This design was run with modified .lib files in place of the original ASAP7 PDK's. Gate delays, capacitances and power were changed (see the excerpt below), so these are not the results of the original ASAP7. The PDK's .lef, .gds and wire RC files are unchanged.

==> src/rtl/subseq.sv <==
// subseq: bit-serial two's-complement subtractor res = ft - st, LSB first, valid/ready in and out
module subseq #(
  parameter int W  = 4,
  parameter int CW = 3
) (
  input  logic         clk,
  input  logic         rstn,
  input  logic         in_valid,
  output logic         in_ready,
  input  logic [W-1:0] ft,
  input  logic [W-1:0] st,
  output logic         out_valid,
  input  logic         out_ready,
  output logic [W-1:0] res,
  output logic         neg
);
  typedef enum logic [1:0] {IDLE, RUN, DONE} state_t;
  state_t state;
  logic [W-1:0] a_sr, b_sr, r_sr, r_nxt;
  logic [CW-1:0] cnt;
  logic borrow, d, bn;
  assign in_ready  = state == IDLE;
  assign out_valid = state == DONE;
  // one full-subtractor bit slice on the current LSBs, result bit enters at the MSB
  always_comb begin
    d     = a_sr[0] ^ b_sr[0] ^ borrow;
    bn    = (~a_sr[0] & b_sr[0]) | (~(a_sr[0] ^ b_sr[0]) & borrow);
    r_nxt = (r_sr >> 1) | (W'(d) << (W - 1));
  end
  // handshake FSM and serial datapath
  always_ff @(posedge clk) begin
    if (!rstn) begin
      state  <= IDLE;
      a_sr   <= '0;
      b_sr   <= '0;
      r_sr   <= '0;
      borrow <= 1'b0;
      cnt    <= '0;
      res    <= '0;
      neg    <= 1'b0;
    end else begin
      case (state)
        IDLE: if (in_valid) begin
          a_sr   <= ft;
          b_sr   <= st;
          r_sr   <= '0;
          borrow <= 1'b0;
          cnt    <= '0;
          state  <= RUN;
        end
        RUN: begin
          a_sr   <= a_sr >> 1;
          b_sr   <= b_sr >> 1;
          r_sr   <= r_nxt;
          borrow <= bn;
          cnt    <= cnt + 1'b1;
          if (cnt == CW'(W - 1)) begin
            state <= DONE;
            res   <= r_nxt;
            neg   <= bn;
          end
        end
        DONE: if (out_ready) state <= IDLE;
        default: state <= IDLE;
      endcase
    end
  end
endmodule

==> config.mk <==
export PLATFORM = asap7
export DESIGN_NAME = subseq
export DESIGN_NICKNAME = d
export VERILOG_FILES = /design/src/rtl/subseq.sv
export SDC_FILE = /design/constraint.sdc
export NUM_CORES = 1
export LEC_CHECK = 0
export ABC_AREA = 1
export BUFFER_PORTS_ARGS = -buffer_cell BUFx2_ASAP7_75t_R
export CORE_UTILIZATION = 36
export CORNER = WC
export CTS_BUF_LIST = BUFx8_ASAP7_75t_R
export DETAILED_ROUTE_END_ITERATION = 16
export SLEW_MARGIN = 20
export SYNTH_ARGS = -nofsm -noshare
export SYNTH_HDL_FRONTEND = slang
export SYNTH_SLANG_ARGS = --single-unit
export WC_NLDM_LIB_FILES = /design/modified/asap7sc7p5t_AO_RVT_SS_nldm_211120.lib /design/modified/asap7sc7p5t_INVBUF_RVT_SS_nldm_220122.lib /design/modified/asap7sc7p5t_OA_RVT_SS_nldm_211120.lib /design/modified/asap7sc7p5t_SIMPLE_RVT_SS_nldm_211120.lib /design/modified/asap7sc7p5t_SEQ_RVT_SS_nldm_220123.lib
==> constraint.sdc <==
# times in ps, capacitances in fF
create_clock -name clk -period 340 [get_ports clk]
set_input_delay 51 -clock clk [delete_from_list [all_inputs] [get_ports clk]]
set_output_delay 51 -clock clk [all_outputs]
set_load 2 [all_outputs]
==> asap7_excerpts/config.mk <==
# From asap7/config.mk (excerpt)
# The design's config.mk overrides what is set with ?=.
export DONT_USE_CELLS          = *x1p*_ASAP7* *xp*_ASAP7*
export DONT_USE_CELLS          += SDF* ICG*
export PLACE_DENSITY ?= 0.60
export MIN_ROUTING_LAYER       ?= M2
export MIN_CLK_ROUTING_LAYER   ?= M4
export MAX_ROUTING_LAYER       ?= M7
==> asap7_excerpts/tech.lef <==
# From asap7/lef/asap7_tech_1x_201209.lef (excerpt)
LAYER M1
  TYPE ROUTING ;
  DIRECTION VERTICAL ;
  PITCH 0.036 ;
  WIDTH 0.018 ;
END M1
LAYER M2
  TYPE ROUTING ;
  DIRECTION HORIZONTAL ;
  WIDTH 0.018 ;
  PITCH 0.045 0.036 ;
END M2
LAYER M3
  TYPE ROUTING ;
  DIRECTION VERTICAL ;
  PITCH 0.036 ;
  WIDTH 0.018 ;
END M3
LAYER M4
  TYPE ROUTING ;
  DIRECTION HORIZONTAL ;
  PITCH 0.048 ;
  WIDTH 0.024 ;
END M4
LAYER M5
  TYPE ROUTING ;
  DIRECTION VERTICAL ;
  PITCH 0.048 ;
  WIDTH 0.024 ;
END M5
LAYER M6
  TYPE ROUTING ;
  DIRECTION HORIZONTAL ;
  PITCH 0.064 ;
  WIDTH 0.032 ;
END M6
LAYER M7
  TYPE ROUTING ;
  DIRECTION VERTICAL ;
  PITCH 0.064 ;
  WIDTH 0.032 ;
  TYPE ROUTING ;
  DIRECTION VERTICAL ;
END M7
# From asap7/lef/asap7sc7p5t_28_R_1x_220121a.lef (excerpt)
SITE asap7sc7p5t
  CLASS CORE ;
  SIZE 0.054 BY 0.270 ;
END asap7sc7p5t
==> asap7_excerpts/setRC.tcl <==
# From asap7/setRC.tcl (excerpt)
# kohm/um and fF/um, for estimates until the routed wires are extracted.
set_layer_rc -layer M2 -resistance 4.62311E-02 -capacitance 1.84542E-01
set_layer_rc -layer M3 -resistance 3.63251E-02 -capacitance 1.53955E-01
set_layer_rc -layer M4 -resistance 2.03083E-02 -capacitance 1.89434E-01
set_layer_rc -layer M5 -resistance 1.93005E-02 -capacitance 1.71593E-01
set_layer_rc -layer M6 -resistance 1.18619E-02 -capacitance 1.76146E-01
set_layer_rc -layer M7 -resistance 1.25311E-02 -capacitance 1.47030E-01
set_wire_rc -signal -resistance 3.23151E-02 -capacitance 1.73323E-01
set_wire_rc -clock -resistance 5.13971E-02 -capacitance 1.44549E-01
==> asap7_excerpts/modified/cells.lib <==
/* Modified .lib (not the original ASAP7 values) */
/* Excerpt of the modified library that the flow read. It holds, for a selection of cell families,
   the type with the most total area after synthesis of the first run. It also covers part of the
   worst setup path after layout of the first run. Delay tables are given for some arcs of that
   path, cut to the rows and columns near its slews and loads. Of an arc's conditions, only those
   that set its delay on the path are kept. Further tables are examples, with their first few index
   points only. All files have the units and conditions of the first. Other cells, attributes and
   tables are omitted. */
/* /design/modified/asap7sc7p5t_AO_RVT_SS_nldm_211120.lib (modified) */
library (asap7sc7p5t_AO_RVT_SS_nldm_211120) {
  delay_model : table_lookup;
  capacitive_load_unit (1,ff);
  leakage_power_unit : "1pW";
  time_unit : "1ps";
  voltage_unit : "1V";
  nom_voltage : 0.63;
  lu_table_template (delay_template_7x7_x1) {
    variable_1 : input_net_transition;
    variable_2 : total_output_net_capacitance;
  }
  power_lut_template (power_template_7x7_x1) {
    variable_1 : input_transition_time;
    variable_2 : total_output_net_capacitance;
  }
  cell (AOI21x1_ASAP7_75t_R) {
    area : 0.11664;
    leakage_power () {
      value : 1844.95;
    }
    pin (Y) {
      direction : output;
      function : "(!A1 * !B) + (!A2 * !B)";
      timing () {
        related_pin : "A1";
        timing_sense : negative_unate;
        timing_type : combinational;
        cell_rise (delay_template_7x7_x1) {
          index_1 ("5, 10");
          index_2 ("0.36, 0.72");
          values ( \
            "11.3218, 13.6325", \
            "12.4394, 14.7669" \
          );
        }
      }
      internal_power () {
        related_pin : "B";
        when : "(!A1 * !A2)";
        rise_power (power_template_7x7_x1) {
          index_1 ("5, 10");
          index_2 ("0.36, 0.72, 1.44");
          values ( \
            "0.399297, 0.404187, 0.408943", \
            "0.392416, 0.395009, 0.401739" \
          );
        }
      }
    }
    pin (A1) {
      direction : input;
      capacitance : 1.24563;
      rise_capacitance : 1.23518;
      fall_capacitance : 1.24563;
    }
    pin (A2) {
      direction : input;
      capacitance : 1.07128;
      rise_capacitance : 1.07128;
      fall_capacitance : 1.06855;
    }
    pin (B) {
      direction : input;
      capacitance : 1.29028;
      rise_capacitance : 1.29028;
      fall_capacitance : 1.28773;
    }
  }
}
/* /design/modified/asap7sc7p5t_INVBUF_RVT_SS_nldm_220122.lib (modified) */
library (asap7sc7p5t_INVBUF_RVT_SS_nldm_211120) {
  lu_table_template (delay_template_7x7_x1) {
    variable_1 : input_net_transition;
    variable_2 : total_output_net_capacitance;
  }
  cell (BUFx12f_ASAP7_75t_R) {
    area : 0.26244;
    leakage_power () {
      value : 16520.5;
    }
    pin (Y) {
      direction : output;
      function : "A";
      timing () {
        related_pin : "A";
        timing_sense : positive_unate;
        timing_type : combinational;
        cell_rise (delay_template_7x7_x1) {
          index_1 ("5, 10, 20");
          index_2 ("5.76, 11.52");
          values ( \
            "21.1273, 25.1043", \
            "23.0491, 27.0272", \
            "26.723, 30.6752" \
          );
        }
      }
    }
    pin (A) {
      direction : input;
      capacitance : 2.63271;
      rise_capacitance : 2.63271;
      fall_capacitance : 2.63153;
    }
  }
  cell (INVx1_ASAP7_75t_R) {
    area : 0.04374;
    leakage_power () {
      value : 572.798;
    }
    pin (Y) {
      direction : output;
      function : "!A";
      timing () {
        related_pin : "A";
        timing_sense : negative_unate;
        timing_type : combinational;
        cell_rise (delay_template_7x7_x1) {
          index_1 ("10, 20, 40");
          index_2 ("0.72, 1.44, 2.88");
          values ( \
            "16.2706, 22.8309, 35.7106", \
            "21.1419, 27.84, 40.7487", \
            "28.0331, 37.2884, 51.2991" \
          );
        }
      }
    }
    pin (A) {
      direction : input;
      capacitance : 0.526677;
      rise_capacitance : 0.526677;
      fall_capacitance : 0.526082;
    }
  }
}
/* /design/modified/asap7sc7p5t_OA_RVT_SS_nldm_211120.lib (modified) */
library (asap7sc7p5t_OA_RVT_SS_nldm_211120) {
  lu_table_template (delay_template_7x7_x1) {
    variable_1 : input_net_transition;
    variable_2 : total_output_net_capacitance;
  }
  cell (OAI21x1_ASAP7_75t_R) {
    area : 0.11664;
    leakage_power () {
      value : 2672.89;
    }
    pin (Y) {
      direction : output;
      function : "(!A1 * !A2) + (!B)";
      timing () {
        related_pin : "A1";
        timing_sense : negative_unate;
        timing_type : combinational;
        cell_rise (delay_template_7x7_x1) {
          index_1 ("5, 10");
          index_2 ("0.72, 1.44");
          values ( \
            "20.4013, 26.7142", \
            "22.3059, 28.5888" \
          );
        }
      }
    }
    pin (A1) {
      direction : input;
      capacitance : 0.863722;
      rise_capacitance : 0.863722;
      fall_capacitance : 0.855523;
    }
    pin (A2) {
      direction : input;
      capacitance : 0.734468;
      rise_capacitance : 0.734468;
      fall_capacitance : 0.732899;
    }
    pin (B) {
      direction : input;
      capacitance : 0.98075;
      rise_capacitance : 0.979978;
      fall_capacitance : 0.98075;
    }
  }
}
/* /design/modified/asap7sc7p5t_SIMPLE_RVT_SS_nldm_211120.lib (modified) */
library (asap7sc7p5t_SIMPLE_RVT_SS_nldm_211120) {
  lu_table_template (delay_template_7x7_x1) {
    variable_1 : input_net_transition;
    variable_2 : total_output_net_capacitance;
  }
  power_lut_template (power_template_7x7_x1) {
    variable_1 : input_transition_time;
    variable_2 : total_output_net_capacitance;
  }
  cell (AND2x2_ASAP7_75t_R) {
    area : 0.08748;
    leakage_power () {
      value : 2868.24;
    }
    pin (Y) {
      direction : output;
      function : "(A * B)";
      timing () {
        related_pin : "A";
        timing_sense : positive_unate;
        timing_type : combinational;
        cell_rise (delay_template_7x7_x1) {
          index_1 ("5, 10");
          index_2 ("1.44, 2.88");
          values ( \
            "27.1983, 32.6519", \
            "28.5689, 34.0198" \
          );
        }
      }
    }
    pin (A) {
      direction : input;
      capacitance : 0.375897;
      rise_capacitance : 0.375897;
      fall_capacitance : 0.367209;
    }
    pin (B) {
      direction : input;
      capacitance : 0.411926;
      rise_capacitance : 0.411506;
      fall_capacitance : 0.411926;
    }
  }
  cell (FAx1_ASAP7_75t_R) {
    area : 0.20412;
    leakage_power () {
      value : 2557.92;
    }
    pin (CON) {
      direction : output;
      function : "(!A * !B) + (!A * !CI) + (!B * !CI)";
    }
    pin (SN) {
      direction : output;
      function : "(A * B * !CI) + (A * !B * CI) + (!A * B * CI) + (!A * !B * !CI)";
      timing () {
        related_pin : "B";
        timing_sense : positive_unate;
        timing_type : combinational;
        when : "(A * !CI)";
        cell_rise (delay_template_7x7_x1) {
          index_1 ("20, 40, 80");
          index_2 ("1.44, 2.88, 5.76");
          values ( \
            "83.4542, 128.115, 216.216", \
            "90.5985, 135.253, 223.488", \
            "105.594, 150.895, 239.204" \
          );
        }
      }
    }
    pin (A) {
      direction : input;
      capacitance : 1.91682;
      rise_capacitance : 1.91682;
      fall_capacitance : 1.91306;
    }
    pin (B) {
      direction : input;
      capacitance : 2.09734;
      rise_capacitance : 2.09618;
      fall_capacitance : 2.09734;
    }
    pin (CI) {
      direction : input;
      capacitance : 1.59155;
      rise_capacitance : 1.58631;
      fall_capacitance : 1.59155;
    }
  }
  cell (NAND2x1_ASAP7_75t_R) {
    area : 0.08748;
    leakage_power () {
      value : 805.721;
    }
    pin (Y) {
      direction : output;
      function : "(!A) + (!B)";
      timing () {
        related_pin : "A";
        timing_sense : negative_unate;
        timing_type : combinational;
        cell_rise (delay_template_7x7_x1) {
          index_1 ("5, 10");
          index_2 ("0.72, 1.44");
          values ( \
            "17.5116, 23.0643", \
            "19.4351, 25.0355" \
          );
        }
      }
    }
    pin (A) {
      direction : input;
      capacitance : 1.07288;
      rise_capacitance : 1.07288;
      fall_capacitance : 1.03521;
    }
    pin (B) {
      direction : input;
      capacitance : 1.07236;
      rise_capacitance : 1.07225;
      fall_capacitance : 1.07236;
    }
  }
  cell (NOR3x1_ASAP7_75t_R) {
    area : 0.16038;
    leakage_power () {
      value : 1966.98;
    }
    pin (Y) {
      direction : output;
      function : "(!A * !B * !C)";
      timing () {
        related_pin : "A";
        timing_sense : negative_unate;
        timing_type : combinational;
        cell_rise (delay_template_7x7_x1) {
          index_1 ("40, 80");
          index_2 ("0.72, 1.44, 2.88");
          values ( \
            "21.4738, 27.6818, 37.8688", \
            "25.6885, 33.8075, 47.1706" \
          );
        }
      }
      timing () {
        related_pin : "B";
        timing_sense : negative_unate;
        timing_type : combinational;
        cell_fall (delay_template_7x7_x1) {
          index_1 ("80, 160");
          index_2 ("0.72, 1.44, 2.88");
          values ( \
            "36.4547, 42.4732, 52.5027", \
            "50.9874, 59.1127, 72.6952" \
          );
        }
      }
      internal_power () {
        related_pin : "C";
        rise_power (power_template_7x7_x1) {
          index_1 ("5, 10");
          index_2 ("0.72, 1.44, 2.88");
          values ( \
            "0.64058, 0.640769, 0.641383", \
            "0.638894, 0.640343, 0.64161" \
          );
        }
      }
    }
    pin (A) {
      direction : input;
      capacitance : 1.13772;
      rise_capacitance : 1.13772;
      fall_capacitance : 1.13339;
    }
    pin (B) {
      direction : input;
      capacitance : 1.10285;
      rise_capacitance : 1.06979;
      fall_capacitance : 1.10285;
    }
    pin (C) {
      direction : input;
      capacitance : 1.06134;
      rise_capacitance : 1.0218;
      fall_capacitance : 1.06134;
    }
  }
  cell (XOR2x2_ASAP7_75t_R) {
    area : 0.16038;
    leakage_power () {
      value : 3587.77;
    }
    pin (Y) {
      direction : output;
      function : "(A * !B) + (!A * B)";
      timing () {
        related_pin : "A";
        timing_sense : positive_unate;
        timing_type : combinational;
        when : "!B";
        cell_rise (delay_template_7x7_x1) {
          index_1 ("5, 10, 20");
          index_2 ("1.44, 2.88");
          values ( \
            "23.3256, 27.6369", \
            "24.3541, 28.6562", \
            "26.1258, 30.4278" \
          );
        }
      }
    }
    pin (A) {
      direction : input;
      capacitance : 0.720167;
      rise_capacitance : 0.665981;
      fall_capacitance : 0.720167;
    }
    pin (B) {
      direction : input;
      capacitance : 0.765983;
      rise_capacitance : 0.765983;
      fall_capacitance : 0.759179;
    }
  }
}
/* /design/modified/asap7sc7p5t_SEQ_RVT_SS_nldm_220123.lib (modified) */
library (asap7sc7p5t_SEQ_RVT_SS_nldm_220123) {
  lu_table_template (delay_template_7x7) {
    variable_1 : input_net_transition;
    variable_2 : total_output_net_capacitance;
  }
  power_lut_template (passive_power_template_7x1) {
    variable_1 : input_transition_time;
  }
  cell (DFFHQNx1_ASAP7_75t_R) {
    area : 0.2916;
    leakage_power () {
      value : 3651.96;
    }
    pin (QN) {
      direction : output;
      function : "IQN";
      timing () {
        related_pin : "CLK";
        timing_sense : non_unate;
        timing_type : rising_edge;
        cell_fall (delay_template_7x7) {
          index_1 ("20, 40");
          index_2 ("0.72, 1.44");
          values ( \
            "58.7563, 65.3163", \
            "64.1532, 70.7101" \
          );
        }
      }
    }
    pin (CLK) {
      direction : input;
      capacitance : 0.442172;
      rise_capacitance : 0.442101;
      fall_capacitance : 0.442172;
      internal_power () {
        when : "(!D * !QN)";
        fall_power (passive_power_template_7x1) {
          index_1 ("5, 10, 20");
          values ( \
            "0.902604, 0.898398, 0.890204" \
          );
        }
      }
    }
    pin (D) {
      direction : input;
      capacitance : 0.519479;
      rise_capacitance : 0.519479;
      fall_capacitance : 0.51347;
    }
    ff (IQN,IQNN) {
      clocked_on : "CLK";
      next_state : "!D";
    }
  }
}
# results with the modified .lib
# [Word level (Yosys, flattened, before mapping)]
# Cells that the tools add are included.
[totals] ramBits=0 regBits=23 in_bits=12 latch_bits=0 memories=0 rom_bits=0
[op_classes] div=0 n_eq_ne=6 magnitude_cmp=0 bitwise=8 mul=0 reduce_logical=5 muxes=14 shift=0 add_sub_neg=1
[ops] op="$pmux 4 s2" n=3
[ops] op="$mux 4" n=3
[ops] op="$mux 2" n=3
[ops] op="$pmux 2 s3" n=1
[ops] op="$pmux 3 s2" n=1
[ops] op="$ne 2x2->1 const B" n=2
[ops] op="$or 3x4->4" n=1
[ops] op="$reduce_and 2->1" n=2
[ops] op="$add 3x1->3 const B" n=1
[ops] op="$eq 3x2->1 const B" n=1
[ops] op="$mux 3" n=1
[ops] op="$reduce_and 3->1" n=1
[ops] op="$and 1x1->1" n=2
[ops] op="$eq 2x1->1 const B" n=1
[ops] op="$eq 2x2->1 const B" n=1
[ops] op="$logic_not 2->1" n=1
[ops] op="$ne 2x1->1 const B" n=1
[ops] op="$not 1->1" n=2
[ops] op="$pmux 1 s2" n=1
[ops] op="$reduce_bool 2->1" n=1
[ops] op="$xor 1x1->1" n=2
[ops] op="$mux 1" n=1
[ops] op="$or 1x1->1" n=1

# [Depth between registers and ports, before layout]
# Gate-level depths: netlist of the first run.
[depth] word_depth=5 depth_mapped=6

# [Worst setup path before layout of the first run]
# No wires, ideal clock.
[synth_timing] path_kind="register to register" start="reg borrow" end="reg res[3]" period_less_slack_ps=312.8 setup_slack_ps=27.2 path_stages_with_launch=5 arrival_time_ps=289.1 setup_time_ps=23.6 path_cell_list="DFFHQNx1 INVx1 FAx1 NOR3x1 NOR3x1"
[synth_via] elab_chain_len=2
[synth_rtl] item="from (decl)" line_no="21" text="logic borrow, d, bn;"
[synth_rtl] item="from (signal assigned)" line_no="55" text="borrow <= bn;"
[synth_rtl] item="$xor 1x1->1" line_no="26" text="d = a_sr[0] ^ b_sr[0] ^ borrow;"
[synth_rtl] item="net d" line_no="21"
[synth_rtl] item="$or 3x4->4" line_no="28" text="r_nxt = (r_sr >> 1) | (W'(d) << (W - 1));"
[synth_rtl] item="to (signal assigned)" line_no="59" text="res <= r_nxt;"
[synth_rtl] item="to (decl)" line_no="14" text="output logic [W-1:0] res,"
# The timed path passes the listed nets, and every way through them passes these cells.
# A chain may end at the register's enable or synchronous reset.

# [Final worst setup path of the first run]
[layout_timing] start="reg b_sr[0]" end="reg res[3]"
[layout_via] elab_chain_len=3
[layout_rtl] item="from (decl)" line_no="19" text="logic [W-1:0] a_sr, b_sr, r_sr, r_nxt;"
[layout_rtl] item="from (signal assigned)" line_no="45" text="b_sr <= st;"
[layout_rtl] item="from (signal assigned)" line_no="53" text="b_sr <= b_sr >> 1;"
[layout_rtl] item="$xor 1x1->1 (2 in series)" line_no="26"
[layout_rtl] item="net d" line_no="21"
[layout_rtl] item="$or 3x4->4" line_no="28"
# The timed path passes the listed nets, and every way through them passes these cells.

# [Cells and area after synthesis of the first run, for the excerpt's cell types]
[synth_cell_usage] lib_cell="DFFHQNx1" n=22 total_area_um2=6.415
[synth_cell_usage] lib_cell="NOR3x1" n=16 total_area_um2=2.566
[synth_cell_usage] lib_cell="AOI21x1" n=10 total_area_um2=1.166
[synth_cell_usage] lib_cell="INVx1" n=23 total_area_um2=1.006
[synth_cell_usage] lib_cell="NAND2x1" n=8 total_area_um2=0.700
[synth_cell_usage] lib_cell="BUFx12f" n=2 total_area_um2=0.525
[synth_cell_usage] lib_cell="AND2x2" n=3 total_area_um2=0.262
[synth_cell_usage] lib_cell="OAI21x1" n=2 total_area_um2=0.233
[synth_cell_usage] lib_cell="FAx1" n=1 total_area_um2=0.204
[synth_cell_usage] lib_cell="XOR2x2" n=1 total_area_um2=0.160
[synth_cell_usage] lib_cell="types not in the excerpt (12)" n=49 total_area_um2=5.395
[synth_cell_usage] lib_cell="total" n=137 total_area_um2=18.633

# [Cell delays on the worst setup path of the routed design of the first run]
# With extracted wires. A load is pins plus wire; the timer also models wire resistance, so a delay can differ from the table's value at that load.
[layout_launch] path_kind="register to register" launch_clk_at_ps=64.1
[layout_path_arcs] lib_cell="DFFHQNx1" pins="CLK to QN" edges="rise to fall" input_wire_delay_ps=0.0 input_slew_ps=23.4 fanout=2 output_load_fF=1.38 cell_delay_ps=65.6
[layout_path_arcs] lib_cell="INVx1" pins="A to Y" edges="fall to rise" input_wire_delay_ps=0.1 input_slew_ps=30.8 fanout=1 output_load_fF=2.19 cell_delay_ps=39.9
[layout_path_arcs] lib_cell="FAx1" pins="B to SN" edges="rise to rise" input_wire_delay_ps=0.2 input_slew_ps=54.2 fanout=2 output_load_fF=2.42 cell_delay_ps=126.3
[layout_path_arcs] lib_cell="NOR3x1" pins="B to Y" edges="rise to fall" input_wire_delay_ps=0.2 input_slew_ps=144.9 fanout=1 output_load_fF=1.25 cell_delay_ps=53.9
[layout_path_arcs] lib_cell="NOR3x1" pins="A to Y" edges="fall to rise" input_wire_delay_ps=0.1 input_slew_ps=50.6 fanout=1 output_load_fF=0.59 cell_delay_ps=21.3
[layout_path_end] arrival_time_ps=371.8 required_ps=387.8 setup_slack_ps=16.0

# results with the modified .lib
==> results of run 1 <==
==> kinds of logic (layout without fill, tap and decap cells) <==
kind of cell,after synthesis,in the layout
XOR/XNOR,1,1
AO/OA/AOI/OAI,25,25
AND/OR/NAND/NOR,56,56
flip-flops,22,22
buffers and inverters,32,47
adder cells (fa/ha/maj),1,1
==> cells in the final DEF (no fill, tap or decap), types with 2 or more instances in the layout <==
master and count:
NOR2x2 10, INVx1 22, AND2x2 3, AND3x1 3, AOI21x1 10, NAND2x1 8, DFFHQNx1 22, OAI21x1 2
BUFx2 18, AO21x1 7, NOR2x1 14, AOI22x1 5, BUFx8 3, NOR3x1 16, BUFx6f 2
==> area by class of cell <==
type / count / area [µm²]
sequential: 22 / 6.415
clock buffer: 3 / 0.5249
multi-input combinational: 83 / 9.973
inverter: 24 / 1.108
fill: 258 / 28.90
timing repair buffer: 20 / 1.604
tap: 52 / 1.516
==> per-layer routing <==
layer	up-vias	GRT usage [%]
M1	456	-
M2	586	9.048
M3	41	8.315
M4	12	1.427
M5	0	1.739
M6	0	0
M7	-	0
==> sequential cells by signal (all words and copies together), names as in the netlist <==
signal	flops
a_sr	4
b_sr	4
res	4
cnt	3
r_sr	3
state	2
borrow	1
neg	1
==> worst max-delay path by stage <==
stage                          endpoint                  from  cells past startpoint
global placement    res[3]$_SDFFE_PN0P_   borrow$_SDFFE_PN0P_                      4
detailed placement  res[3]$_SDFFE_PN0P_   borrow$_SDFFE_PN0P_                      4
CTS                 res[3]$_SDFFE_PN0P_  b_sr[0]$_SDFFE_PN0P_                      4
finish              res[3]$_SDFFE_PN0P_  b_sr[0]$_SDFFE_PN0P_                      4
global route        res[3]$_SDFFE_PN0P_  b_sr[0]$_SDFFE_PN0P_                      4
floorplan           res[3]$_SDFFE_PN0P_   borrow$_SDFFE_PN0P_                      4
==> power groups by stage <==
stage | sequential, µW | combinational [µW] | clock, µW
floorplan | 134 | 32.2 | 0
global placement | 135 | 32.6 | 0
detailed placement | 135 | 32.8 | 0
CTS | 131 | 32.9 | 55.3
global route | 131 | 34.1 | 57.3
finish | 131 | 32.6 | 54.9
==> stage by stage <==
| stage | hold slack [ps] | cells | instance area (µm²) |
|---|---|---|---|
| final | 23.36 | 204 | 21.14 |
| after global routing | 22.81 | 204 | 21.14 |
| after detailed placement | 93.78 | 201 | 20.62 |
| after CTS | 23.37 | 204 | 21.14 |
| after floorplan | 63.78 | 137 | 18.63 |
| after global placement | 92.05 | 201 | 20.62 |
==> summary.txt, run 1 <==
Sink Count: 22
Die ar.: 84.53 µm²
Critical path type: flip-flop to flip-flop
Data required time of the worst path: 388 ps
CTS Buf Count: 3
HPWL after DPL: 197 µm
Final Max Tran Viols: 0
Register bit total from synthesis: 22
Drt first pass iters: 2
Via count: 1095
GP Congestion: 0.4918
WHS Endpoint: state[0]$_SDFFE_PN0P_
Slowest Stage Delay on Critical Path: 126 ps
# Max-Cap Violations: 0
Switching Share: 17.23%
Register-to-Register Setup Slack: 16 ps
Post-route antenna net violation count: 0
Die Width: 9.194 µm
CTS clk-pin slew, worst paths: 23 ps
Share of post-route cells with drive strength above 1: 27.63%
DR WL M4: 17 µm
Area fraction in compound gates after synthesis: 15.26%
Setup Fix Bufs, Post-CTS: 0
Yosys cell types: 22
Top Family by Delay on Critical Path: adder cells
Crit path capture type: flip-flop
Primary FF master, synth: DFFHQNx1
I/O pins: 19
Top cell type by total area after synthesis: DFFHQNx1
Total power: 218.0 µW
Data arrival, critical path: 372 ps
Reg2reg end: res[3]$_SDFFE_PN0P_
Status: complete, no violations
Cells along the critical path: INVx1 -> FAx1 -> NOR3x1 -> NOR3x1
Simple-Gate Fraction of Synth Area: 36.31%
Period utilisation layout: 95.28%
GRT Total Usage: 4.216%
Net count after synthesis: 150
Fin util: 42.25%
Hold Fails Final Rpt: 0
Main area contributors after synthesis: DFFHQNx1 34%, NOR3x1 14%, NOR2x2 7.8%
CP Buf/Inv Count: 1
Place WS: 14.91 ps
WL per Instance: 1.284 µm
Initial Util: 37.24%
Cts repair resizes: 0
Sequential share of power: 59.9%
Hold_buf cts: 0
N_diodes: 0
Crit Path Max Fanout: 2
DRT M2 WL: 108 µm
Worst skew pair latency: 65 ps
Most frequent cell after synthesis: INVx1
Post-DR vias/cell: 5.368
Worst r2r src: b_sr[0]$_SDFFE_PN0P_
Cell row count: 26
Worst min-delay path category: primary input to flip-flop
First-pass GRT wire length: 477 µm
Sum Neg Setup Slack: 0 ps
Top cells by count, synth: 23 x INVx1, 22 x DFFHQNx1, 16 x NOR3x1, 14 x NOR2x1
Core Footprint: 50.04 µm²
CTS tree: done
M3 wire length: 124 µm
CP max-delay cell: FAx1
Worst VDD drop: 3075 µV
Adder-Cell Fraction of Synth Area: 1.095%
Max Freq: 3087 MHz
Comb pwr share: 14.9%
Internal power: 180.2 µW
RSZ-0062 raised after global routing: no
Worst clock skew: 2.174 ps
Mapped Cells: 137
First DRT Iteration DRCs: 24
Clk root buf: BUFx8
Share of the synthesized area in the top cell type: 34.43%
R2R cell count: 4
Final setup fails: 0
Lkg Pwr: 0.2662 µW
Clk pwr share: 25.2%
Post-Syn Area: 18.63 µm²
Hold_sp: rstn
CP Launch Type: flip-flop
Final-stage net count: 167
Yosys warns: 1
Slew @ Worst Pin: 159.3 ps
Cell area power density: 10310 nW/µm²
Seq/Total Area, Yosys: 34.43%
Net Switching: 37.56 µW
DRC: 0
Main combinational cell family by area after synthesis: simple AND/OR/NAND/NOR gates
Congestion Overflow GR: 0
Vias in the first global route: 1172
Period minus WS final: 324.0 ps
Synth Area per Inst: 0.1360 µm²
Top Metal Used: M5
Worst relative slew slack: 50.23%
Xor/xnor cell area share of the yosys netlist: 0.8607%
Crit path top cell by count: NOR3x1
Area growth, synth to finish: 13.46%
Die H: 9.194 µm
Asr flop ratio synth: 0%
CTS Buffer Depth: 2
I/O Buffers: 18
Hold path depth: 2
Setup WS post-layout: 16.04 ps
Largest net degree at the start of global routing: 22
Final WL: 262 µm
H-Tree Depth: 1
Power figures use the tool's default switching activity.
==> run 2, diff against run 1 <==
--- a/config.mk
+++ b/config.mk
@@ -10,6 +10,7 @@
 export CORE_UTILIZATION = 36
 export CORNER = WC
 export CTS_BUF_LIST = BUFx8_ASAP7_75t_R
+export CTS_CLUSTER_SIZE = 8
 export DETAILED_ROUTE_END_ITERATION = 16
 export SLEW_MARGIN = 20
 export SYNTH_ARGS = -nofsm -noshare
==> constraint.sdc (replaced) <==
# times in ps, capacitances in fF
create_clock -name clk -period 344 [get_ports clk]
set_input_delay 51.6 -clock clk [delete_from_list [all_inputs] [get_ports clk]]
set_output_delay 51.6 -clock clk [all_outputs]
set_load 2 [all_outputs]
# results with the modified .lib
==> summary.txt, run 2 (synthesized netlist as in run 1, its figures left out) <==
CTS Buf Count: 3 (unchanged)
Final Max Tran Viols: 0 (unchanged)
Worst skew pair latency: 65 ps (about the same)
I/O pins: 19 (unchanged)
Drt first pass iters: 2 (unchanged)
Total power: 227.9 µW (+4.5%)
Worst relative slew slack: 50.23% (about the same)
First-pass GRT wire length: 474 µm (-0.63%)
Die H: 9.194 µm (unchanged)
Sum Neg Setup Slack: 0 ps (unchanged)
Core Footprint: 50.04 µm² (unchanged)
Data arrival, critical path: 375 ps (+3 ps)
Net Switching: 38.01 µW (+1.2%)
Congestion Overflow GR: 0 (unchanged)
Worst VDD drop: 2913 µV (-5.3%)
GRT Total Usage: 4.267% (+0.051 points)
CP Launch Type: flip-flop
# Max-Cap Violations: 0 (unchanged)
Slew @ Worst Pin: 159.3 ps (-0.01759 ps)
Clk pwr share: 29.3% (+4.1 points)
DRC: 0 (unchanged)
HPWL after DPL: 198.3 µm (+0.66%)
Finished Cell Area: 21.32 µm² (+0.83%)
CTS tree: done
N_diodes: 0 (unchanged)
Die Width: 9.194 µm (unchanged)
Sink Count: 22 (unchanged)
Hold_buf cts: 0 (unchanged)
Final setup fails: 0 (unchanged)
Register-to-Register Setup Slack: 17 ps (about the same)
Switching Share: 16.68% (-0.55 points)
First DRT Iteration DRCs: 9 (-63%)
CTS clk-pin slew, worst paths: 24 ps (about the same)
Worst min-delay path category: primary input to flip-flop
H-Tree Depth: 1 (unchanged)
Period utilisation layout: 95.02% (-0.26 points)
Post-route antenna net violation count: 0 (unchanged)
Crit path capture type: flip-flop
Period minus WS final: 326.9 ps (+2.917 ps)
Largest net degree at the start of global routing: 22 (unchanged)
Final WL: 266 µm (+1.5%)
Die ar.: 84.53 µm² (unchanged)
Most Crowded Layer GR: M2
Initial Util: 37.24% (unchanged)
GP Congestion: 0.4918 (unchanged)
Clk root buf: BUFx8
Data required time of the worst path: 392 ps (+4 ps)
RSZ-0062 raised after global routing: no
Sequential share of power: 56.6% (-3.3 points)
Most frequent cells in the layout: 22 x INVx1, 22 x DFFHQNx1, 18 x BUFx2
Comb pwr share: 14.1% (-0.8 points)
Critical path type: flip-flop to flip-flop
Cell area power density: 10690 nW/µm² (+3.7%)
Crit Path Max Fanout: 2 (unchanged)
Via count: 1060 (-3.2%)
Final-stage net count: 167 (unchanged)
WL per Instance: 1.298 µm (+1.0%)
Area growth, synth to finish: 14.40%
Max Freq: 3059 MHz (-0.89%)
CTS Buffer Depth: 2 (unchanged)
Post-DR vias/cell: 5.171 (-3.7%)
Status: complete, no violations
Cell row count: 26 (unchanged)
Worst clock skew: 2.533 ps (+0.3592 ps)
Setup Fix Bufs, Post-CTS: 0 (unchanged)
Cts repair resizes: 0 (unchanged)
Routing usage on M2: 9.009% (-0.039 points)
M4 Use GR: 1.569% (+0.14 points)
Biggest regs: a_sr (4), b_sr (4), res (4)
M3 GRT Util: 7.984% (-0.33 points)
I/O Buffers: 18 (unchanged)
Hold Fails Final Rpt: 0 (unchanged)
Lkg Pwr: 0.2710 µW (+1.8%)
Share of post-route cells with drive strength above 1: 28.10% (+0.47 points)
Placed Area: 20.62 µm² (unchanged)
Vias in the first global route: 1143 (-2.5%)
Internal power: 189.6 µW (+5.2%)
==> run 2: cell type report <==
type / instances / area (µm²)
sequential: 22 / 6.415
timing repair buffer: 20 / 1.604
clock buffer: 4 / 0.6998
multi-input combinational: 83 / 9.973
inverter: 24 / 1.108
tap: 52 / 1.516
fill: 250 / 28.72
==> run 2: path summary, 6_finish.rpt <==
| kind | to | cells past startpoint | start |
|---|---|---|---|
| min reg2reg | b_sr[0]$_SDFFE_PN0P_ | 2 | b_sr[0]$_SDFFE_PN0P_ |
| max | res[3]$_SDFFE_PN0P_ | 4 | borrow$_SDFFE_PN0P_ |
| max reg2reg | res[3]$_SDFFE_PN0P_ | 4 | borrow$_SDFFE_PN0P_ |
| min | state[0]$_SDFFE_PN0P_ | 2 | rstn |
==> run 2: worst max-delay path: stages (launching register included) <==
cell and delay [ps]:
DFFHQNx1 59, INVx1 43, FAx1 133, NOR3x1 54
NOR3x1 22
==> run 2: power by group through the flow <==
stage | clock [µW] | sequential, µW | combinational [µW]
floorplan | 0 | 133 | 31.8
global placement | 0 | 133 | 32.2
detailed placement | 0 | 133 | 32.5
CTS | 67.4 | 129 | 32.5
global route | 69.2 | 129 | 33.6
finish | 66.7 | 129 | 32.2
==> run 2: routing by layer <==
metal / part of all wire [%] / wire length, µm
M7: 0 / 0
M6: 0 / 0
M5: 6.0 / 16
M4: 6.0 / 16
M3: 45 / 121
M2: 42 / 112
==> run 2: per-stage QoR <==
stage	hold WS [ps]	setup slack, ps	instances	utilization, %
2_1_floorplan	64.38	31.25	137	-
3_3_place_gp	92.05	23.42	201	41.20
3_5_place_dp	93.89	15.28	201	41.20
4_1_cts	22.90	16.37	205	42.60
5_1_grt	22.54	7.261	205	42.60
6_report	23.55	17.12	205	42.60
==> run 3, diff against run 2 <==
--- a/config.mk
+++ b/config.mk
@@ -7,11 +7,13 @@
 export LEC_CHECK = 0
 export ABC_AREA = 1
 export BUFFER_PORTS_ARGS = -buffer_cell BUFx2_ASAP7_75t_R
+export CORE_MARGIN = 0.5
 export CORE_UTILIZATION = 36
 export CORNER = WC
 export CTS_BUF_LIST = BUFx8_ASAP7_75t_R
 export CTS_CLUSTER_SIZE = 8
 export DETAILED_ROUTE_END_ITERATION = 16
+export PLACE_DENSITY = 0.58
 export SLEW_MARGIN = 20
 export SYNTH_ARGS = -nofsm -noshare
 export SYNTH_HDL_FRONTEND = slang
# results with the modified .lib
==> summary.txt, run 3 (synthesized netlist as in run 1, its figures left out) <==
CTS tree: done
DRC: 0 (unchanged)
RSZ-0062 raised after global routing: no
Register-to-Register Setup Slack: 48 ps (+31 ps)
GRT Total Usage: 5.143% (+0.88 points)
First-pass GRT wire length: 439 µm (-7.4%)
Multi-input gate area: 9.973 µm² (unchanged)
Register area: 6.415 µm² (unchanged)
Final WL: 242 µm (-9.0%)
Net Switching: 37.41 µW (-1.6%)
Cell row count: 26 (unchanged)
GP Congestion: 0.5000 (+1.7%)
Die Width: 8.194 µm (-11%)
Lkg Pwr: 0.2724 µW (+0.51%)
Comb pwr share: 14.5% (+0.4 points)
Post-DR vias/cell: 5.049 (-2.4%)
Crit Path Max Fanout: 6 (+4)
Hold_sp: rstn
WHS Endpoint: state[0]$_SDFFE_PN0P_
Total power: 228.3 µW (+0.16%)
Slew @ Worst Pin: 175.4 ps (+16.19 ps)
Worst skew pair latency: 65 ps (about the same)
Most frequent cells in the layout: 22 x INVx1, 22 x DFFHQNx1, 18 x BUFx2
Worst VDD drop: 2350 µV (-19%)
Period utilisation layout: 90.36% (-4.7 points)
Biggest regs: a_sr (4), b_sr (4), res (4)
Post-route antenna net violation count: 0 (unchanged)
Data required time of the worst path: 292 ps (-100 ps)
CTS Buf Count: 3 (unchanged)
Area growth, synth to finish: 14.71%
WL per Instance: 1.175 µm (-9.5%)
Clk pwr share: 29.0% (-0.3 points)
Final-stage net count: 168 (+0.60%)
FILL cells: 264 (+5.6%)
I/O Buffers: 18 (unchanged)
Worst r2r src: state[0]$_SDFFE_PN0P_
Fin util: 42.72% (+0.12 points)
Crit path capture type: output pin
Worst clock skew: 2.408 ps (-0.1247 ps)
Cts repair resizes: 0 (unchanged)
Period minus WS final: 310.9 ps (-16.03 ps)
Worst min-delay path category: primary input to flip-flop
Worst relative slew slack: 45.17% (-5.1 points)
N_diodes: 0 (unchanged)
Switching Share: 16.39% (-0.29 points)
Share of post-route cells with drive strength above 1: 28.57% (+0.47 points)
Hold path depth: 2 (unchanged)
CP Launch Point: state[0]$_SDFFE_PN0P_
Data arrival, critical path: 259 ps (-116 ps)
Final hold slack: 23.52 ps (-0.03140 ps)
Sink Count: 22 (unchanged)
Vias in the first global route: 1063 (-7.0%)
# Max-Cap Violations: 0 (unchanged)
Largest net degree at the start of global routing: 22 (unchanged)
CTS Buffer Depth: 2 (unchanged)
Final setup fails: 0 (unchanged)
Critical path type: flip-flop to output pin
Clk root buf: BUFx8
HPWL after DPL: 182.8 µm (-7.8%)
I/O pins: 19 (unchanged)
Max Freq: 3217 MHz (+5.2%)
Via count: 1040 (-1.9%)
Die H: 8.194 µm (-11%)
Sum Neg Setup Slack: 0 ps (unchanged)
H-Tree Depth: 1 (unchanged)
CP Launch Type: flip-flop
Status: complete, no violations
CTS clk-pin slew, worst paths: 24 ps (about the same)
Core Footprint: 50.04 µm² (unchanged)
Internal power: 190.6 µW (+0.50%)
Initial Util: 37.24% (unchanged)
Sequential share of power: 56.5% (about the same)
R2R cell count: 5 (+1)
Drt first pass iters: 2 (unchanged)
Hold Fails Final Rpt: 0 (unchanged)
First DRT Iteration DRCs: 7 (-2)
Cell area power density: 10680 nW/µm² (-0.12%)
Congestion Overflow GR: 0 (unchanged)
Final Max Tran Viols: 0 (unchanged)
Reg2reg end: b_sr[0]$_SDFFE_PN0P_
Die ar.: 67.14 µm² (-21%)
[run 3: through the flow]
step | worst slack (ps) | std cells | cell area [µm²]
floorplan | 31.25 | 137 | 18.63
global placement | 20.71 | 201 | 20.59
detailed placement | 13.07 | 201 | 20.59
CTS | 14.79 | 205 | 21.29
global route | 22.04 | 206 | 21.37
finish | 33.15 | 206 | 21.37
[run 3: worst max path at each step]
stage	cells after the start	to	slack, ps
floorplan	4	res[3]$_SDFFE_PN0P_	31
global placement	4	res[3]$_SDFFE_PN0P_	21
detailed placement	4	res[3]$_SDFFE_PN0P_	13
CTS	4	res[3]$_SDFFE_PN0P_	15
global route	3	out_valid	22
finish	3	out_valid	33
[run 3: area by class of cell]
| cell class | instances | area share, % |
|---|---|---|
| flip-flops and latches | 22 | 30.01 |
| inverters | 24 | 5.184 |
| multi-input cells | 83 | 46.66 |
| clock buffers | 4 | 3.274 |
| repair buffers | 21 | 7.776 |
| well taps | 52 | 7.094 |
[run 3: repair_timing]
action,in CTS,in global routing
setup endpoints to repair,0,1
hold endpoints to repair,0,0
hold buffers,0,0
setup buffers,0,1
[run 3: layer usage]
metal / vias up / track usage [%] / wire length (µm)
M2: 530 / 11.71 / 102
M6: 0 / 0 / 0
M5: 0 / 2.258 / 9
M7: - / 0 / 0
M4: 12 / 1.603 / 16
M3: 39 / 9.637 / 113
M1: 459 / - / -
[run 3: power by group through the flow]
stage,sequential (µW),combinational [µW],clock [µW]
2_1_floorplan,133,31.8,0
3_3_place_gp,133,32.1,0
3_5_place_dp,133,32.2,0
4_1_cts,129,32.3,67.0
5_1_grt,129,34.7,68.4
6_report,129,33.1,66.2
[run 3: critical path: stages (launching register included)]
cell and delay [ps]:
DFFHQNx1 78, INVx4 38, NOR2x1 32, BUFx2 45
